$ cat config.mk
export PLATFORM = ihp-sg13g2
export DESIGN_NAME = bp_update_ctrl_flat
export DESIGN_NICKNAME = d
export VERILOG_FILES = /design/src/rtl/bp_update_ctrl_pkg.sv /design/src/rtl/bp_update_ctrl_if.sv /design/src/rtl/bp_update_fifo.sv /design/src/rtl/bp_update_ctrl.sv /design/src/flat_wrapper.sv
export SDC_FILE = /design/constraint.sdc
export NUM_CORES = 1
export LEC_CHECK = 0
export CAP_MARGIN = 20
export CELL_PAD_IN_SITES_DETAIL_PLACEMENT = 1
export CELL_PAD_IN_SITES_GLOBAL_PLACEMENT = 1
export CORE_MARGIN = 17
export CORE_UTILIZATION = 58
export CTS_BUF_LIST = sg13g2_buf_8
export DETAILED_ROUTE_END_ITERATION = 8
export DONT_BUFFER_PORTS = 1
export GPL_TIMING_DRIVEN = 0
export PLACE_DENSITY_LB_ADDON = 0.1
export SETUP_SLACK_MARGIN = 0.02
export SYNTH_ARGS = -nofsm -noshare
export SYNTH_HDL_FRONTEND = slang
export SYNTH_SLANG_ARGS = --single-unit
$ cat constraint.sdc
create_clock -name clk -period 4.97 [get_ports clk]
set_input_delay 0.994 -clock clk [delete_from_list [all_inputs] [get_ports clk]]
set_output_delay 0.994 -clock clk [all_outputs]
set_load 0.01 [all_outputs]
$ cat src/rtl/bp_update_ctrl_pkg.sv
// Shared types and constants for the branch predictor update controller.
// Opcode classes, the queued update record and the controller state.
package bp_update_ctrl_pkg;

  localparam logic [6:0] OP_BRANCH = 7'b1100011;
  localparam logic [6:0] OP_JAL    = 7'b1101111;
  localparam logic [6:0] OP_JALR   = 7'b1100111;

  typedef struct packed {
    logic [63:0] pc;
    logic [31:0] instr;
    logic        taken;
    logic [63:0] target;
  } bp_update_t;

  typedef enum logic {
    RUN     = 1'b0,
    RECOVER = 1'b1
  } bpu_state_e;

  function automatic logic is_ctrl_flow(input logic [31:0] instr);
    return (instr[6:0] == OP_BRANCH) || (instr[6:0] == OP_JAL) ||
           (instr[6:0] == OP_JALR);
  endfunction

  function automatic logic [31:0] sat_inc(input logic [31:0] v);
    return (v == 32'hFFFF_FFFF) ? v : v + 32'd1;
  endfunction

endpackage

$ cat src/rtl/bp_update_ctrl_if.sv
// Resolve/update/redirect/statistics bundle between EX, the controller and the predictor.
// master drives resolves and the hold; slave is the controller.
interface bp_update_ctrl_if #(
  parameter int QDEPTH = 4
);
  logic                      resolve_valid;
  logic                      resolve_ready;
  logic [63:0]               resolve_pc;
  logic [31:0]               resolve_instr;
  logic                      resolve_taken;
  logic [63:0]               resolve_target;
  logic                      resolve_pred_taken;
  logic [63:0]               resolve_pred_target;
  logic                      upd_hold;
  logic                      update_en;
  logic [63:0]               update_pc;
  logic [31:0]               update_instr;
  logic                      actual_taken;
  logic [63:0]               actual_target;
  logic                      redirect_valid;
  logic [63:0]               redirect_pc;
  logic [31:0]               stat_branches;
  logic [31:0]               stat_mispredicts;
  logic [$clog2(QDEPTH):0]   q_count;

  modport master (
    output resolve_valid, resolve_pc, resolve_instr, resolve_taken, resolve_target,
           resolve_pred_taken, resolve_pred_target, upd_hold,
    input  resolve_ready, update_en, update_pc, update_instr, actual_taken,
           actual_target, redirect_valid, redirect_pc, stat_branches,
           stat_mispredicts, q_count
  );

  modport slave (
    input  resolve_valid, resolve_pc, resolve_instr, resolve_taken, resolve_target,
           resolve_pred_taken, resolve_pred_target, upd_hold,
    output resolve_ready, update_en, update_pc, update_instr, actual_taken,
           actual_target, redirect_valid, redirect_pc, stat_branches,
           stat_mispredicts, q_count
  );
endinterface

$ cat src/rtl/bp_update_fifo.sv
// In-order queue of resolved control-flow updates awaiting the predictor.
// Head is read combinationally; occupancy is registered so full/empty carry no bypass.
module bp_update_fifo
  import bp_update_ctrl_pkg::*;
#(
  parameter int QDEPTH = 4
) (
  input  logic                    clk,
  input  logic                    reset_n,
  input  logic                    push,
  input  bp_update_t              push_data,
  input  logic                    pop,
  output bp_update_t              head,
  output logic                    full,
  output logic                    empty,
  output logic [$clog2(QDEPTH):0] count
);

  localparam int AW = $clog2(QDEPTH);
  localparam logic [AW-1:0] PTR_ONE = AW'(1);
  localparam logic [AW:0]   CNT_ONE = (AW + 1)'(1);
  localparam logic [AW:0]   DEPTH_C = (AW + 1)'(QDEPTH);

  bp_update_t    mem [QDEPTH];
  logic [AW-1:0] wptr_q;
  logic [AW-1:0] rptr_q;
  logic [AW:0]   count_q;
  logic          do_push;
  logic          do_pop;

  assign full    = (count_q == DEPTH_C);
  assign empty   = (count_q == '0);
  assign count   = count_q;
  assign head    = mem[rptr_q];
  assign do_push = push && !full;
  assign do_pop  = pop && !empty;

  always_ff @(posedge clk) begin
    if (do_push) mem[wptr_q] <= push_data;
  end

  // Pointers wrap naturally because QDEPTH is a power of two.
  always_ff @(posedge clk or negedge reset_n) begin
    if (!reset_n) begin
      wptr_q  <= '0;
      rptr_q  <= '0;
      count_q <= '0;
    end else begin
      if (do_push) wptr_q <= wptr_q + PTR_ONE;
      if (do_pop)  rptr_q <= rptr_q + PTR_ONE;
      case ({do_push, do_pop})
        2'b10:   count_q <= count_q + CNT_ONE;
        2'b01:   count_q <= count_q - CNT_ONE;
        default: count_q <= count_q;
      endcase
    end
  end

endmodule

$ cat src/rtl/bp_update_ctrl.sv
// Buffers resolved branches/jumps for the predictor update port, raises fetch
// redirects on mispredicts, and keeps saturating branch/mispredict statistics.
//
//   state   | meaning
//   RUN     | queue control-flow resolves, detect mispredicts
//   RECOVER | wrong-path window: accept and discard resolves for FLUSH_CYCLES cycles
module bp_update_ctrl
  import bp_update_ctrl_pkg::*;
#(
  parameter int QDEPTH       = 4,
  parameter int FLUSH_CYCLES = 2
) (
  input logic              clk,
  input logic              reset_n,
  bp_update_ctrl_if.slave  bus
);

  localparam int FW = $clog2(FLUSH_CYCLES + 1);
  localparam logic [FW-1:0] FLUSH_LOAD = FW'(FLUSH_CYCLES);
  localparam logic [FW-1:0] FLUSH_ONE  = FW'(1);

  bpu_state_e              state_q, state_d;
  logic [FW-1:0]           flush_cnt_q, flush_cnt_d;
  logic                    redirect_q, redirect_d;
  logic [63:0]             redirect_pc_q, redirect_pc_d;
  logic [31:0]             stat_branches_q;
  logic [31:0]             stat_mispredicts_q;
  logic                    upd_en_q;
  bp_update_t              upd_data_q;

  logic                    ready_int;
  logic                    accept;
  logic                    mispredict;
  logic                    push;
  logic                    pop;
  logic                    br_inc;
  logic                    mp_inc;
  bp_update_t              push_data;
  bp_update_t              head;
  logic                    full;
  logic                    empty;
  logic [$clog2(QDEPTH):0] count;

  bp_update_fifo #(.QDEPTH(QDEPTH)) u_fifo (
    .clk       (clk),
    .reset_n   (reset_n),
    .push      (push),
    .push_data (push_data),
    .pop       (pop),
    .head      (head),
    .full      (full),
    .empty     (empty),
    .count     (count)
  );

  // Ready depends only on registered state; held low while reset is asserted.
  assign ready_int = (state_q == RECOVER) || !full;
  assign accept    = bus.resolve_valid && ready_int;
  assign pop       = !empty && !bus.upd_hold;

  // A not-taken prediction that is correct ignores the (meaningless) target.
  assign mispredict = (bus.resolve_taken != bus.resolve_pred_taken) ||
                      (bus.resolve_taken && (bus.resolve_target != bus.resolve_pred_target));

  always_comb begin
    push_data.pc     = bus.resolve_pc;
    push_data.instr  = bus.resolve_instr;
    push_data.taken  = bus.resolve_taken;
    push_data.target = bus.resolve_target;
  end

  always_ff @(posedge clk or negedge reset_n) begin
    if (!reset_n) begin
      state_q       <= RUN;
      flush_cnt_q   <= '0;
      redirect_q    <= 1'b0;
      redirect_pc_q <= '0;
    end else begin
      state_q       <= state_d;
      flush_cnt_q   <= flush_cnt_d;
      redirect_q    <= redirect_d;
      redirect_pc_q <= redirect_pc_d;
    end
  end

  always_comb begin
    state_d       = state_q;
    flush_cnt_d   = flush_cnt_q;
    redirect_d    = 1'b0;
    redirect_pc_d = redirect_pc_q;
    push          = 1'b0;
    br_inc        = 1'b0;
    mp_inc        = 1'b0;
    case (state_q)
      RUN: begin
        if (accept && is_ctrl_flow(bus.resolve_instr)) begin
          push   = 1'b1;
          br_inc = 1'b1;
          if (mispredict) begin
            mp_inc        = 1'b1;
            redirect_d    = 1'b1;
            redirect_pc_d = bus.resolve_taken ? bus.resolve_target
                                              : bus.resolve_pc + 64'd4;
            state_d       = RECOVER;
            flush_cnt_d   = FLUSH_LOAD;
          end
        end
      end
      RECOVER: begin
        flush_cnt_d = flush_cnt_q - FLUSH_ONE;
        if (flush_cnt_q <= FLUSH_ONE) state_d = RUN;
      end
      default: state_d = RUN;
    endcase
  end

  always_ff @(posedge clk or negedge reset_n) begin
    if (!reset_n) begin
      stat_branches_q    <= '0;
      stat_mispredicts_q <= '0;
    end else begin
      if (br_inc) stat_branches_q    <= sat_inc(stat_branches_q);
      if (mp_inc) stat_mispredicts_q <= sat_inc(stat_mispredicts_q);
    end
  end

  // Update fields keep their last values when nothing drains.
  always_ff @(posedge clk or negedge reset_n) begin
    if (!reset_n) begin
      upd_en_q   <= 1'b0;
      upd_data_q <= '0;
    end else begin
      upd_en_q <= pop;
      if (pop) upd_data_q <= head;
    end
  end

  assign bus.resolve_ready    = reset_n && ready_int;
  assign bus.update_en        = upd_en_q;
  assign bus.update_pc        = upd_data_q.pc;
  assign bus.update_instr     = upd_data_q.instr;
  assign bus.actual_taken     = upd_data_q.taken;
  assign bus.actual_target    = upd_data_q.target;
  assign bus.redirect_valid   = redirect_q;
  assign bus.redirect_pc      = redirect_pc_q;
  assign bus.stat_branches    = stat_branches_q;
  assign bus.stat_mispredicts = stat_mispredicts_q;
  assign bus.q_count          = count;

endmodule

$ cat src/flat_wrapper.sv
// flat-port wrapper written by rule: the top's interface ports become plain ports
module bp_update_ctrl_flat import bp_update_ctrl_pkg::*;
#(
  parameter int QDEPTH       = 4,
  parameter int FLUSH_CYCLES = 2
)
  (clk, reset_n, bus_resolve_valid, bus_resolve_pc, bus_resolve_instr, bus_resolve_taken, bus_resolve_target, bus_resolve_pred_taken, bus_resolve_pred_target, bus_upd_hold, bus_resolve_ready, bus_update_en, bus_update_pc, bus_update_instr, bus_actual_taken, bus_actual_target, bus_redirect_valid, bus_redirect_pc, bus_stat_branches, bus_stat_mispredicts, bus_q_count);
  bp_update_ctrl_if #(.QDEPTH(QDEPTH)) bus_i ();
  input logic clk;
  input logic reset_n;
  input wire logic [$bits(bus_i.resolve_valid)-1:0] bus_resolve_valid;
  input wire logic [$bits(bus_i.resolve_pc)-1:0] bus_resolve_pc;
  input wire logic [$bits(bus_i.resolve_instr)-1:0] bus_resolve_instr;
  input wire logic [$bits(bus_i.resolve_taken)-1:0] bus_resolve_taken;
  input wire logic [$bits(bus_i.resolve_target)-1:0] bus_resolve_target;
  input wire logic [$bits(bus_i.resolve_pred_taken)-1:0] bus_resolve_pred_taken;
  input wire logic [$bits(bus_i.resolve_pred_target)-1:0] bus_resolve_pred_target;
  input wire logic [$bits(bus_i.upd_hold)-1:0] bus_upd_hold;
  output wire logic [$bits(bus_i.resolve_ready)-1:0] bus_resolve_ready;
  output wire logic [$bits(bus_i.update_en)-1:0] bus_update_en;
  output wire logic [$bits(bus_i.update_pc)-1:0] bus_update_pc;
  output wire logic [$bits(bus_i.update_instr)-1:0] bus_update_instr;
  output wire logic [$bits(bus_i.actual_taken)-1:0] bus_actual_taken;
  output wire logic [$bits(bus_i.actual_target)-1:0] bus_actual_target;
  output wire logic [$bits(bus_i.redirect_valid)-1:0] bus_redirect_valid;
  output wire logic [$bits(bus_i.redirect_pc)-1:0] bus_redirect_pc;
  output wire logic [$bits(bus_i.stat_branches)-1:0] bus_stat_branches;
  output wire logic [$bits(bus_i.stat_mispredicts)-1:0] bus_stat_mispredicts;
  output wire logic [$bits(bus_i.q_count)-1:0] bus_q_count;
  assign bus_i.resolve_valid = bus_resolve_valid;
  assign bus_i.resolve_pc = bus_resolve_pc;
  assign bus_i.resolve_instr = bus_resolve_instr;
  assign bus_i.resolve_taken = bus_resolve_taken;
  assign bus_i.resolve_target = bus_resolve_target;
  assign bus_i.resolve_pred_taken = bus_resolve_pred_taken;
  assign bus_i.resolve_pred_target = bus_resolve_pred_target;
  assign bus_i.upd_hold = bus_upd_hold;
  assign bus_resolve_ready = bus_i.resolve_ready;
  assign bus_update_en = bus_i.update_en;
  assign bus_update_pc = bus_i.update_pc;
  assign bus_update_instr = bus_i.update_instr;
  assign bus_actual_taken = bus_i.actual_taken;
  assign bus_actual_target = bus_i.actual_target;
  assign bus_redirect_valid = bus_i.redirect_valid;
  assign bus_redirect_pc = bus_i.redirect_pc;
  assign bus_stat_branches = bus_i.stat_branches;
  assign bus_stat_mispredicts = bus_i.stat_mispredicts;
  assign bus_q_count = bus_i.q_count;
  bp_update_ctrl #(.QDEPTH(QDEPTH), .FLUSH_CYCLES(FLUSH_CYCLES)) u_core (.clk(clk), .reset_n(reset_n), .bus(bus_i));
endmodule
## After elaboration in Yosys (flattened, before gate mapping)

Memory sizes are Yosys's and may differ from the RTL's. A register that Yosys moved wholly into a read port is not among the register bits.
Index checks and enable logic that the tools add are counted.

- Flip-flop bits (word level): 140
- Latch bits: 0
- Bits in writable memories: 644
- Bits in read-only memories: 0
- Bits of input ports: 230
- Output and inout bits: 295
- Word-level logic and storage cells: 70
- Memories kept: 1

- Add/subtract/negate cells: 8
- Multiply operators: 0
- Divide/modulo/power cells: 0
- $lt $le $gt $ge: 1
- Equality and inequality tests: 12
- Shift operators: 0
- Multiplexer cells: 14
- Bitwise logic cells: 3
- Reduce and logical (&&, ||, !) cells: 21

Memories:

| memory | words | bits a word | rd ports | clocked after Yosys merged registers in | wr ports | line | source |
|---|---|---|---|---|---|---|---|
| u_core.u_fifo.mem | 4 | 161 | 1 | 1 | 1 | bp_update_fifo.sv:24 | `bp_update_t mem [QDEPTH];` |

Operator list:

| kind | count |
|---|---|
| 32-bit by 1-bit adder with 32-bit output, second input constant | 2 |
| 64-bit by 3-bit adder with 64-bit output, second input constant | 1 |
| 32-bit == test, second input constant | 2 |
| 64-bit 2-to-1 mux | 1 |
| 64-bit != test | 1 |
| 7-bit == test, second input constant | 3 |
| 1-bit 2-to-1 mux | 8 |
| 1-bit logical AND | 7 |
| 3-bit one-hot mux with 2 select lines | 1 |
| 2-bit AND reduction | 3 |
| 2-bit by 1-bit adder with 2-bit output, second input constant | 2 |
| 1-bit logical NOT | 4 |
| 1-bit logical OR | 4 |
| 2-bit 2-to-1 mux | 2 |
| 2-bit by 1-bit != test with 1-bit output, second input constant | 2 |
| 2-bit one-hot mux with 2 select lines | 1 |
| 3-bit by 1-bit adder with 3-bit output, second input constant | 1 |
| 3-bit == test, second input constant | 1 |
| 3-bit logical NOT | 1 |
| 1-bit inverter | 3 |
| 3-bit AND reduction | 1 |
| 3-bit by 1-bit subtractor with 3-bit output, second input constant | 1 |
| 2-bit by 1-bit == test with 1-bit output, second input constant | 1 |
| 2-bit == test, second input constant | 1 |
| other kinds (5) | 5 |

## Depth between registers and ports, before layout

Gate-level depths: netlist of the first run.

- Depth after elaboration: 10
- Depth in mapped cells: 12
- Depth with buffers taken out: 8

## Hierarchy

Synthesis of the first run repeated with hierarchy kept, for this count alone.

- Cells, all modules: 2896
- Area total of the unflattened synthesis: 79813.5 um2

By module, submodules not included:

| module | times used | cells each | area an instance (um2) | sequential area each (um2) |
|---|---|---|---|---|
| bp_update_fifo | 1 | 1619 | 53241.8 | 31891.7 |
| bp_update_ctrl | 1 | 1277 | 26571.7 | 14402.7 |

## Least setup slack after synthesis of the first run

No wires, ideal clock.

- Path type: input-to-reg
- From: input bus_resolve_pc[5]
- To: register u_core.redirect_pc_q[62], in the netlist u_core.bus.redirect_pc[62]
- Library setup time: 0.122 ns
- Arrival: 2.232 ns
- Data required time: 4.848 ns
- Setup slack: 2.616 ns
- Stages: 11
- Buffers on the path: 4
- Path through: buf_8 > and4_1 > buf_8 > nand4_1 > buf_4 > nor4_2 > buf_8 > nand4_1 > xnor2_1 > mux2_1 > mux2_1

- Cells in the longest elaborated chain, start to end: 2

RTL lines:

| item | line | source |
|---|---|---|
| from (decl) | flat_wrapper.sv:12 | `input wire logic [$bits(bus_i.resolve_pc)-1:0] bus_resolve_pc;` |
| 64-bit by 3-bit adder with 64-bit output | bp_update_ctrl.sv:103 | `: bus.resolve_pc + 64'd4;` |
| 64-bit 2-to-1 mux | bp_update_ctrl.sv:102 | `redirect_pc_d = bus.resolve_taken ? bus.resolve_target` |
| to (signal assigned) | bp_update_ctrl.sv:82 | `redirect_pc_q <= redirect_pc_d;` |
| to (decl) | bp_update_ctrl.sv:25 | `logic [63:0] redirect_pc_q, redirect_pc_d;` |

No other way between the ends.
A chain may end at the register's enable or synchronous reset.

## Final worst setup path of the first run

- From: input bus_resolve_target[11]
- To: register u_core.stat_mispredicts_q[12], in the netlist u_core.bus.stat_mispredicts[12]

- Cells in the longest elaborated chain, start to end: 7

RTL lines:

| item | line | source |
|---|---|---|
| from (decl) | flat_wrapper.sv:15 | `input wire logic [$bits(bus_i.resolve_target)-1:0] bus_resolve_target;` |
| 64-bit != test | bp_update_ctrl.sv:63 | `(bus.resolve_taken && (bus.resolve_target != bus.resolve_pred_target));` |
| 1-bit logical AND | bp_update_ctrl.sv:63 |  |
| 1-bit logical OR | bp_update_ctrl.sv:62 | `assign mispredict = (bus.resolve_taken != bus.resolve_pred_taken) \|\|` |
| 1-bit 2-to-1 mux | bp_update_ctrl.sv:99 | `if (mispredict) begin` |
| 1-bit 2-to-1 mux | bp_update_ctrl.sv:96 | `if (accept && is_ctrl_flow(bus.resolve_instr)) begin` |
| 1-bit 2-to-1 mux | bp_update_ctrl.sv:94 | `case (state_q)` |
| named net u_core.mp_inc | bp_update_ctrl.sv:37 | `logic mp_inc;` |
| 2-bit AND reduction (no source line) | n/a |  |
| to (signal assigned) | bp_update_ctrl.sv:123 | `if (mp_inc) stat_mispredicts_q <= sat_inc(stat_mispredicts_q);` |
| to (decl) | bp_update_ctrl.sv:27 | `logic [31:0] stat_mispredicts_q;` |

The timed path passes the listed nets, and every way through them passes these cells.

==> results of run 1 <==
[synth_stat cells (3+ instances only)]
| master | number | area share (%) |
|---|---|---|
| a22oi_1 | 3 | 0.041 |
| nor4_1 | 28 | 0.38 |
| xor2_1 | 78 | 1.4 |
| nor3_2 | 8 | 0.16 |
| o21ai_1 | 97 | 1.1 |
| nand4_1 | 61 | 0.84 |
| nand3_1 | 54 | 0.62 |
| nor2b_1 | 25 | 0.29 |
| nand2b_1 | 52 | 0.59 |
| buf_8 | 50 | 1.5 |
| and2_1 | 21 | 0.24 |
| buf_2 | 93 | 1.1 |
| xnor2_1 | 92 | 1.7 |
| and3_1 | 11 | 0.18 |
| dfrbpq_1 | 945 | 58 |
| and4_1 | 13 | 0.24 |
| nor2_1 | 40 | 0.37 |
| mux4_1 | 161 | 7.7 |
| buf_1 | 139 | 1.3 |
| nor4_2 | 10 | 0.27 |
| buf_4 | 64 | 1.2 |
| nor2_2 | 4 | 0.055 |
| inv_1 | 21 | 0.14 |
| nand2_1 | 127 | 1.2 |
| a21oi_1 | 29 | 0.33 |
| mux2_1 | 802 | 18 |
| or2_1 | 12 | 0.14 |
| nor3_1 | 20 | 0.23 |
| or4_1 | 5 | 0.091 |
[per-stage QoR]
stage | util, % | power, W
after floorplan | - | 0.0145
after global placement | 62.1 | 0.0153
after CTS | 66.0 | 0.0200
final | 66.0 | 0.0201
after global routing | 66.0 | 0.0205
after detailed placement | 62.9 | 0.0155
[kinds of logic (layout without fill, tap and decap cells)]
group,count (synthesis),after routing,share of synthesized area [%]
and+or+nand+nor,498,498,5.95
AOI/OAI and AO/OA,132,132,1.53
DFF,945,945,58.2
xor gates and xnor gates,170,170,3.10
other,1,644,0.00913
buffers and inverters,368,700,5.15
muxes,963,963,26.0
[layout make-up]
| cell class | count | area, µm² | share of cell area (%) |
|---|---|---|---|
| repair buffers | 153 | 1110 | 1.24 |
| clock inverters | 2 | 23.6 | 0.0264 |
| multi-input cells | 1763 | 29100 | 32.5 |
| tie cells | 644 | 4670 | 5.22 |
| flip-flops and latches | 945 | 46300 | 51.7 |
| plain buffers | 346 | 3960 | 4.43 |
| clock buffers | 177 | 4170 | 4.67 |
| inverters | 22 | 132 | 0.148 |
[where the power goes]
part	total (W)	internal [W]	switching, W
logic	0.00339	0.00207	0.00132
registers	0.0120	0.0115	0.000554
clock network	0.00464	0.00263	0.00201
total	0.0201	0.0162	0.00388
[state kept, by name, summed over array words and instances, names as in the netlist]
signal / count
u_core.u_fifo.mem: 644
u_core.bus.actual_target: 64
u_core.bus.redirect_pc: 64
u_core.bus.update_pc: 64
u_core.bus.stat_branches: 32
u_core.bus.stat_mispredicts: 32
u_core.bus.update_instr: 32
u_core.u_fifo.count: 3
u_core.flush_cnt_q: 2
u_core.u_fifo.rptr_q: 2
u_core.u_fifo.wptr_q: 2
u_core.bus.actual_taken: 1
u_core.bus.redirect_valid: 1
u_core.bus.update_en: 1
u_core.state_q: 1
[worst max-delay path, stage by stage]
cell     delay (ns)
buf_4          0.12
xor2_1         0.24
nor4_1         0.36
nand4_1        0.22
nor4_2         0.46
a21o_1         0.24
buf_8          0.08
buf_1          0.29
inv_8          0.06
buf_1          0.18
buf_8          0.14
buf_1          0.21
nand3_1        0.10
xnor2_1        0.10
[per-layer routing]
layer	vias up	track usage [%]
Metal5	-	0
Metal1	13200	-
Metal2	13500	35.4
Metal4	20	0.274
Metal3	563	26.0
[path summary, 6_finish.rpt]
path                       cells past startpoint  slack [ns]                               to
max                                           14        1.49  u_core.bus.stat_mispredicts[12]
min                                            1        0.28         u_core.u_fifo.mem[3][69]
max reg2reg                                   13        2.32        u_core.u_fifo.mem[3][154]
min reg2reg                                    1        0.28         u_core.u_fifo.mem[3][69]
max in group asynchronous                      0        3.94         u_core.bus.update_pc[30]
min in group asynchronous                      0        0.68     u_core.bus.stat_branches[17]
==> run metrics, run 1 <==
CP Class=in -> reg; DP HPWL=155 mm; failing checks=fanout limit; GRT Residual Overflow=0; Peak VDD IR=7.82 mV; minimum clock period=3.48 ns; pins over their fanout limit=1; fin area=0.0895 mm²; hold_buf cts=0; hold crit path type=reg -> reg; # IOs=525; clk buf depth=4; Remaining DRCs=0; Metal3 WL post-DR=93.2 mm; clock sinks=945; total wire length=slightly below 200 mm; Root Buffer=buf_8; endpoints failing hold=0; routability congestion estimate=0.616; Setup Buffers After CTS=0; Placement Cell Area=0.0853 mm²; core area=around 0.14 mm²; CP Max Fanout=8; H-tree levels=5; Slew HR=76.1%; min-delay src=u_core.u_fifo.mem[3][69]; Tapcell Cnt=0; CP startpoint kind=input pin; die height=404 µm; starting density of the core=58.7%; routed length on Metal4=slightly above 4 mm; via count=around 27000; Worst EP arrival=3.80 ns; DR top layer=Metal5; Final setup viols=0; crit end category=flop; placed cell count=3872; Worst Slack Setup Final=1.49 ns; Leak Pwr=approximately 3100 nW; CTS buffer count=168; share of cells above drive strength 1=10.2%; commonest cells after routing, fill and taps aside=dfrbpq_1 (945), mux2_1 (802), tiehi (644), buf_1 (292), buf_8 (227); clock skew=~0.017 ns; Final Cycle Share=a little over two thirds; Yosys Warn Count=1; post-synthesis area per instance=25.8 µm²; FMAX=0.287 GHz; largest net degree at the start of global routing=303; Post-layout nets=4273; clock slew at reported path FFs=0.03 ns; wire length on Metal2=98.5 mm; Vias per Instance=6.73; pre-CTS setup slack=between 1 and 1.5 ns; outcome=finished, violations left; most common cell after layout, fill and taps aside=dfrbpq_1; initial antenna violation count=2; DR iter-0 viols=roughly 1400; Slew Viols, Final=0; CTS tree=built; Area Growth Syn to Fin=12.5%; Port-buffer cells=0; vias in the first global route=29600; maxcap violations=0; worst skew pair latency=roughly 0.45 ns; Filler cells=7174; WHS=0.277 ns; die area=~0.16 mm²; area of the mapped netlist=0.0795 mm²; antenna-violating nets left=0; Power Dens Cells=224 mW/mm²; CP Data Required Time=5.29 ns; Reg2Reg Launch Point=u_core.u_fifo.count[0]; Seq cells post-synth=roughly 950; Row Count=97; TNS Setup=0 ns; chip width=404 µm; fin cells=4052; GRT Total Usage=about 15%; DRT Pass-1 Iters=4; # resized after CTS=0; setup repair after global routing missed its margin=false; global-route wire length before repair=between 200 and 300 mm; post-synthesis sequential area ratio=58.2%; drt wl/cell=48.4 µm; Worst Max-Slew Pin Slew=0.598 ns; n_diodes=0; post-synthesis cell count=3077; Post-synth top flop=dfrbpq_1; Critical Path Start=bus_resolve_target[11]; post-synth cell types=37
Power figures use the tool's default switching activity.
==> inputs of run 2 (changes only) <==
CORE_UTILIZATION = 54   (was 58)
clock period = 3.4 ns   (was 4.97 ns; I/O delays follow)
==> run metrics, run 2 (synthesized netlist as in run 1, its figures left out) <==
Tapcell Cnt=0; DRT Pass-1 Iters=5; placed cell count=3872; Worst Slack Setup Final=0.438 ns; commonest cells after routing, fill and taps aside=dfrbpq_1 (945), mux2_1 (802), tiehi (644), buf_1 (292), buf_8 (227); pre-CTS setup slack=~0.043 ns; vias in the first global route=~29000; starting density of the core=54.4%; Peak VDD IR=5.74 mV; initial antenna violation count=1; maxcap violations=0; CP Class=in -> reg; endpoints failing hold=0; die height=418 µm; global-route wire length before repair=277 mm; failing checks=fanout limit; minimum clock period=2.96 ns; fin cells=4053; CP Max Fanout=8; outcome=finished, violations left; Setup Buffers After CTS=0; core area=0.146 mm²; # IOs=525; Worst EP arrival=3.29 ns; clock share of power=23.2%; TNS Setup=0 ns; Crit-path slowest cell=buf_1; clk buf depth=4; crit end category=flop; routability congestion estimate=0.596; die area=0.174 mm²; Biggest register=u_core.u_fifo.mem; total wire length=between 150 and 200 mm; CTS tree=built; max incr delay on CP=0.32 ns; Leak Pwr=3800 nW; largest net degree at the start of global routing=303; Worst Max-Slew Pin Slew=0.635 ns; GRT Total Usage=14.3%; share of cells above drive strength 1=between 10% and 20%; setup repair after global routing missed its margin=false; clock slew at reported path FFs=roughly 0.03 ns; hold_buf cts=0; CP cell instances=buf_4 -> nor2b_1 -> nor4_2 -> and3_1 -> buf_8 -> buf_1 -> nand3_1 -> buf_2 -> buf_4 -> buf_1 -> buf_4 -> buf_1 -> mux2_1; DP HPWL=157 mm; power share of the sequential group=60.0%; Port-buffer cells=0; CP startpoint kind=input pin; Row Count=101; CTS buffer count=168; Slew HR=74.7%; Post-layout nets=4273; Area Growth Syn to Fin=12.6%; Final Cycle Share=between 80% and 90%; pins over their fanout limit=2; Root Buffer=buf_8; Remaining DRCs=0; hold crit path type=reg -> reg; Sw Ratio=between 10% and 20%; Comb pwr share=16.8%; Final setup viols=0; DR iter-0 viols=1351; clock skew=approximately 0.014 ns; antenna-violating nets left=0; H-tree levels=5; FMAX=between 0.3 and 0.4 GHz; drt wl/cell=48.7 µm; NetSw=roughly 0.0056 W; CP Data Required Time=3.73 ns; GRT Residual Overflow=0; worst skew pair latency=0.45 ns; Slew Viols, Final=0; max reg flops=644; cell internal pwr=between 0.02 and 0.025 W; Vias per Instance=6.65; clock sinks=between 900 and 1000; most common cell after layout, fill and taps aside=dfrbpq_1; chip width=418 µm; Power Dens Cells=roughly 330 mW/mm²; via count=27000; # resized after CTS=0
[run 2: worst max-delay path: cells and delay by family]
kind | cells | cell delay (ns)
and+or+nand+nor | 4 | 0.77
buffers and inverters | 8 | 1.59
muxes | 1 | 0.24
[run 2: per-stage QoR]
stage	utilization (%)	instance area, µm²	power, W	hold WS, ns
finish	61.2	89500	0.0293	0.278
global route	61.2	89500	0.0300	0.277
CTS	61.2	89500	0.0293	0.281
detailed placement	58.3	85300	0.0226	0.271
global placement	57.6	84200	0.0224	0.264
floorplan	-	84200	0.0212	0.254
[run 2: layout make-up]
| type | instances | area (µm²) |
|---|---|---|
| Clock buffer | 177 | 4170 |
| Clock inverter | 2 | 23.6 |
| Inverter | 22 | 132 |
| Sequential cell | 945 | 46300 |
| Timing Repair Buffer | 153 | 1110 |
| Multi-Input combinational cell | 1763 | 29100 |
| Tie cell | 644 | 4670 |
| Fill cell | 7929 | 56800 |
| Antenna cell | 1 | 5.44 |
| Buffer | 346 | 3960 |
[run 2: power by group through the flow]
stage | combinational (W) | clock (W) | sequential [W]
final | 0.00492 | 0.00678 | 0.0176
after CTS | 0.00492 | 0.00678 | 0.0176
after detailed placement | 0.00490 | 0 | 0.0177
after global placement | 0.00469 | 0 | 0.0177
after global routing | 0.00518 | 0.00721 | 0.0177
after floorplan | 0.00387 | 0 | 0.0173
[run 2: metal layers]
layer   part of all wire, %  wire length (µm)  vias up  GRT usage [%]
Metal3                   47             92900      418           24.5
Metal2                   51            100000    13300           33.1
Metal4                  2.1              4220       14          0.485
Metal5                0.080               157        -              0
Metal1                    -                 -    13200              -
[run 2: path summary, 6_finish.rpt]
check / from / end / slack (ns) / cells past startpoint
max: bus_resolve_instr[3] / u_core.u_fifo.mem[3][145] / 0.44 / 13
min: u_core.u_fifo.mem[1][69] / u_core.u_fifo.mem[1][69] / 0.28 / 1
max reg2reg: u_core.u_fifo.count[1] / u_core.u_fifo.mem[3][145] / 0.57 / 13
min reg2reg: u_core.u_fifo.mem[1][69] / u_core.u_fifo.mem[1][69] / 0.28 / 1
max in group asynchronous: reset_n / u_core.bus.update_pc[9] / 2.65 / 0
min in group asynchronous: reset_n / u_core.bus.stat_branches[23] / 0.35 / 0
==> inputs of run 3 (changes only) <==
RECOVER_POWER = 100   (was not set)
==> run metrics, run 3 (synthesized netlist as in run 1, its figures left out) <==
outcome=finished, violations left; failing checks=fanout limit; CTS buffer count=168; Remaining DRCs=0; FMAX=between 0.3 and 0.4 GHz; Tapcell Cnt=0; Port-buffer cells=0; clock slew at reported path FFs=0.03 ns; min-delay src=u_core.u_fifo.mem[1][69]; Power Dens Cells=330 mW/mm²; chip width=418 µm; global-route wire length before repair=about 280 mm; Slew Viols, Final=0; Leak Pwr=about 3800 nW; Root Buffer=buf_8; clock skew=approximately 0.015 ns; initial antenna violation count=1; RR Endpoint=u_core.u_fifo.mem[3][145]; max incr delay on CP=0.37 ns; WHS=between 0.2 and 0.3 ns; CP Data Required Time=about 3.7 ns; # IOs=525; Worst EP arrival=around 3.4 ns; Final Cycle Share=slightly above 90%; H-tree levels=5; Power Total=0.0293 W; Crit-path slowest cell=buf_1; GRT Residual Overflow=0; # resized after CTS=0; vias in the first global route=29500; n_diodes=0; die height=418 µm; CP Class=in -> reg; Hold Path Stages=1; DR iter-0 viols=between 1000 and 1500; DRT Pass-1 Iters=5; die area=0.174 mm²; share of cells above drive strength 1=7.82%; Reg2Reg Launch Point=u_core.u_fifo.count[0]; clock sinks=~950; WP buf/inv=8; Peak VDD IR=7.65 mV; cell mode on critical path=buf_1; Final setup viols=0; Post-layout nets=4273; CP Max Fanout=8; Setup Buffers After CTS=0; minimum clock period=3.12 ns; crit end category=flop; most common cell after layout, fill and taps aside=dfrbpq_1; clk buf depth=4; starting density of the core=~54%; maxcap violations=0; hold_buf cts=0; hold worst-path end=u_core.u_fifo.mem[1][69]; CP cell instances=buf_1 -> nor2b_1 -> nor4_2 -> and3_1 -> buf_1 -> buf_1 -> nand3_1 -> buf_2 -> buf_1 -> buf_1 -> buf_4 -> buf_1 -> mux2_1; TNS Setup=0 ns; commonest cells after routing, fill and taps aside=dfrbpq_1 (945), mux2_1 (802), tiehi (644), buf_1 (379), buf_8 (195); worst-case reg-to-reg path depth=13; GRT Total Usage=14.3%; via count=26900; worst skew pair latency=0.45 ns; antenna-violating nets left=0; Worst Max-Slew Pin Slew=0.661 ns; Biggest register=u_core.u_fifo.mem; drt wl/cell=48.7 µm; top cell family by delay on the critical path=buffers and inverters; routability congestion estimate=0.596; endpoints failing hold=0; largest net degree at the start of global routing=303; Row Count=about 100; setup repair after global routing missed its margin=false; worst reg2reg setup slack=0.46 ns; total wire length=197 mm; DP HPWL=157 mm; Slew HR=73.6%; core area=0.146 mm²; hold crit path type=reg -> reg; pins over their fanout limit=1; Vias per Instance=between 6 and 7; CTS tree=built; max reg flops=roughly 640; CP startpoint kind=input pin; Area Growth Syn to Fin=11.5%
-- run 3: changes by cell type in the layout (fill, tap and decap cells not counted), moves of 4 or more --
cell    delta
buf_8     -32
buf_4     -35
buf_1     +87
nor3_1     +4
buf_2     -21
nor3_2     -4
-- run 3: layout make-up --
class / count / area (µm²)
multi-input combinational: 1763 / 29100
clock inverter: 2 / 23.6
timing repair buffer: 153 / 1110
clock buffer: 177 / 4170
inverter: 22 / 132
buffer: 346 / 3160
sequential: 945 / 46300
tie: 644 / 4670
fill: 7996 / 57600
-- run 3: metal layers --
metal / up-vias / wire length [µm] / track usage (%) / share of wire (%)
Metal5: - / 174 / 0 / 0.088
Metal4: 16 / 4460 / 0.485 / 2.3
Metal3: 454 / 92800 / 24.5 / 47
Metal2: 13300 / 100000 / 33.1 / 51
Metal1: 13200 / - / - / -
-- run 3: stage by stage --
stage	util (%)	setup WS, ns	instances	cell area (µm²)
after floorplan	-	1.36	3720	84200
after global placement	57.6	0.773	3720	84200
after detailed placement	58.3	0.0426	3872	85300
after CTS	61.2	0.544	4051	89500
after global routing	60.6	0.234	4052	88600
final	60.6	0.285	4052	88600
-- run 3: how the worst max path moves through the flow --
stage	start	endpoint	slack, ns	depth (start not counted)
2_1_floorplan	bus_resolve_pc[5]	u_core.bus.redirect_pc[62]	1.36	11
3_3_place_gp	bus_resolve_target[48]	u_core.bus.redirect_pc[17]	0.77	10
3_5_place_dp	bus_resolve_instr[3]	u_core.u_fifo.mem[3][145]	0.04	13
4_1_cts	bus_resolve_instr[3]	u_core.u_fifo.mem[3][145]	0.54	13
5_1_grt	bus_resolve_target[5]	u_core.bus.redirect_pc[2]	0.23	12
6_report	bus_resolve_instr[3]	u_core.u_fifo.mem[3][145]	0.28	13
-- run 3: power by group --
part	internal, W	switching (W)
Sequential	0.0168	0.000794
Clock	0.00385	0.00294
Combinational	0.00301	0.00190
Total	0.0236	0.00563
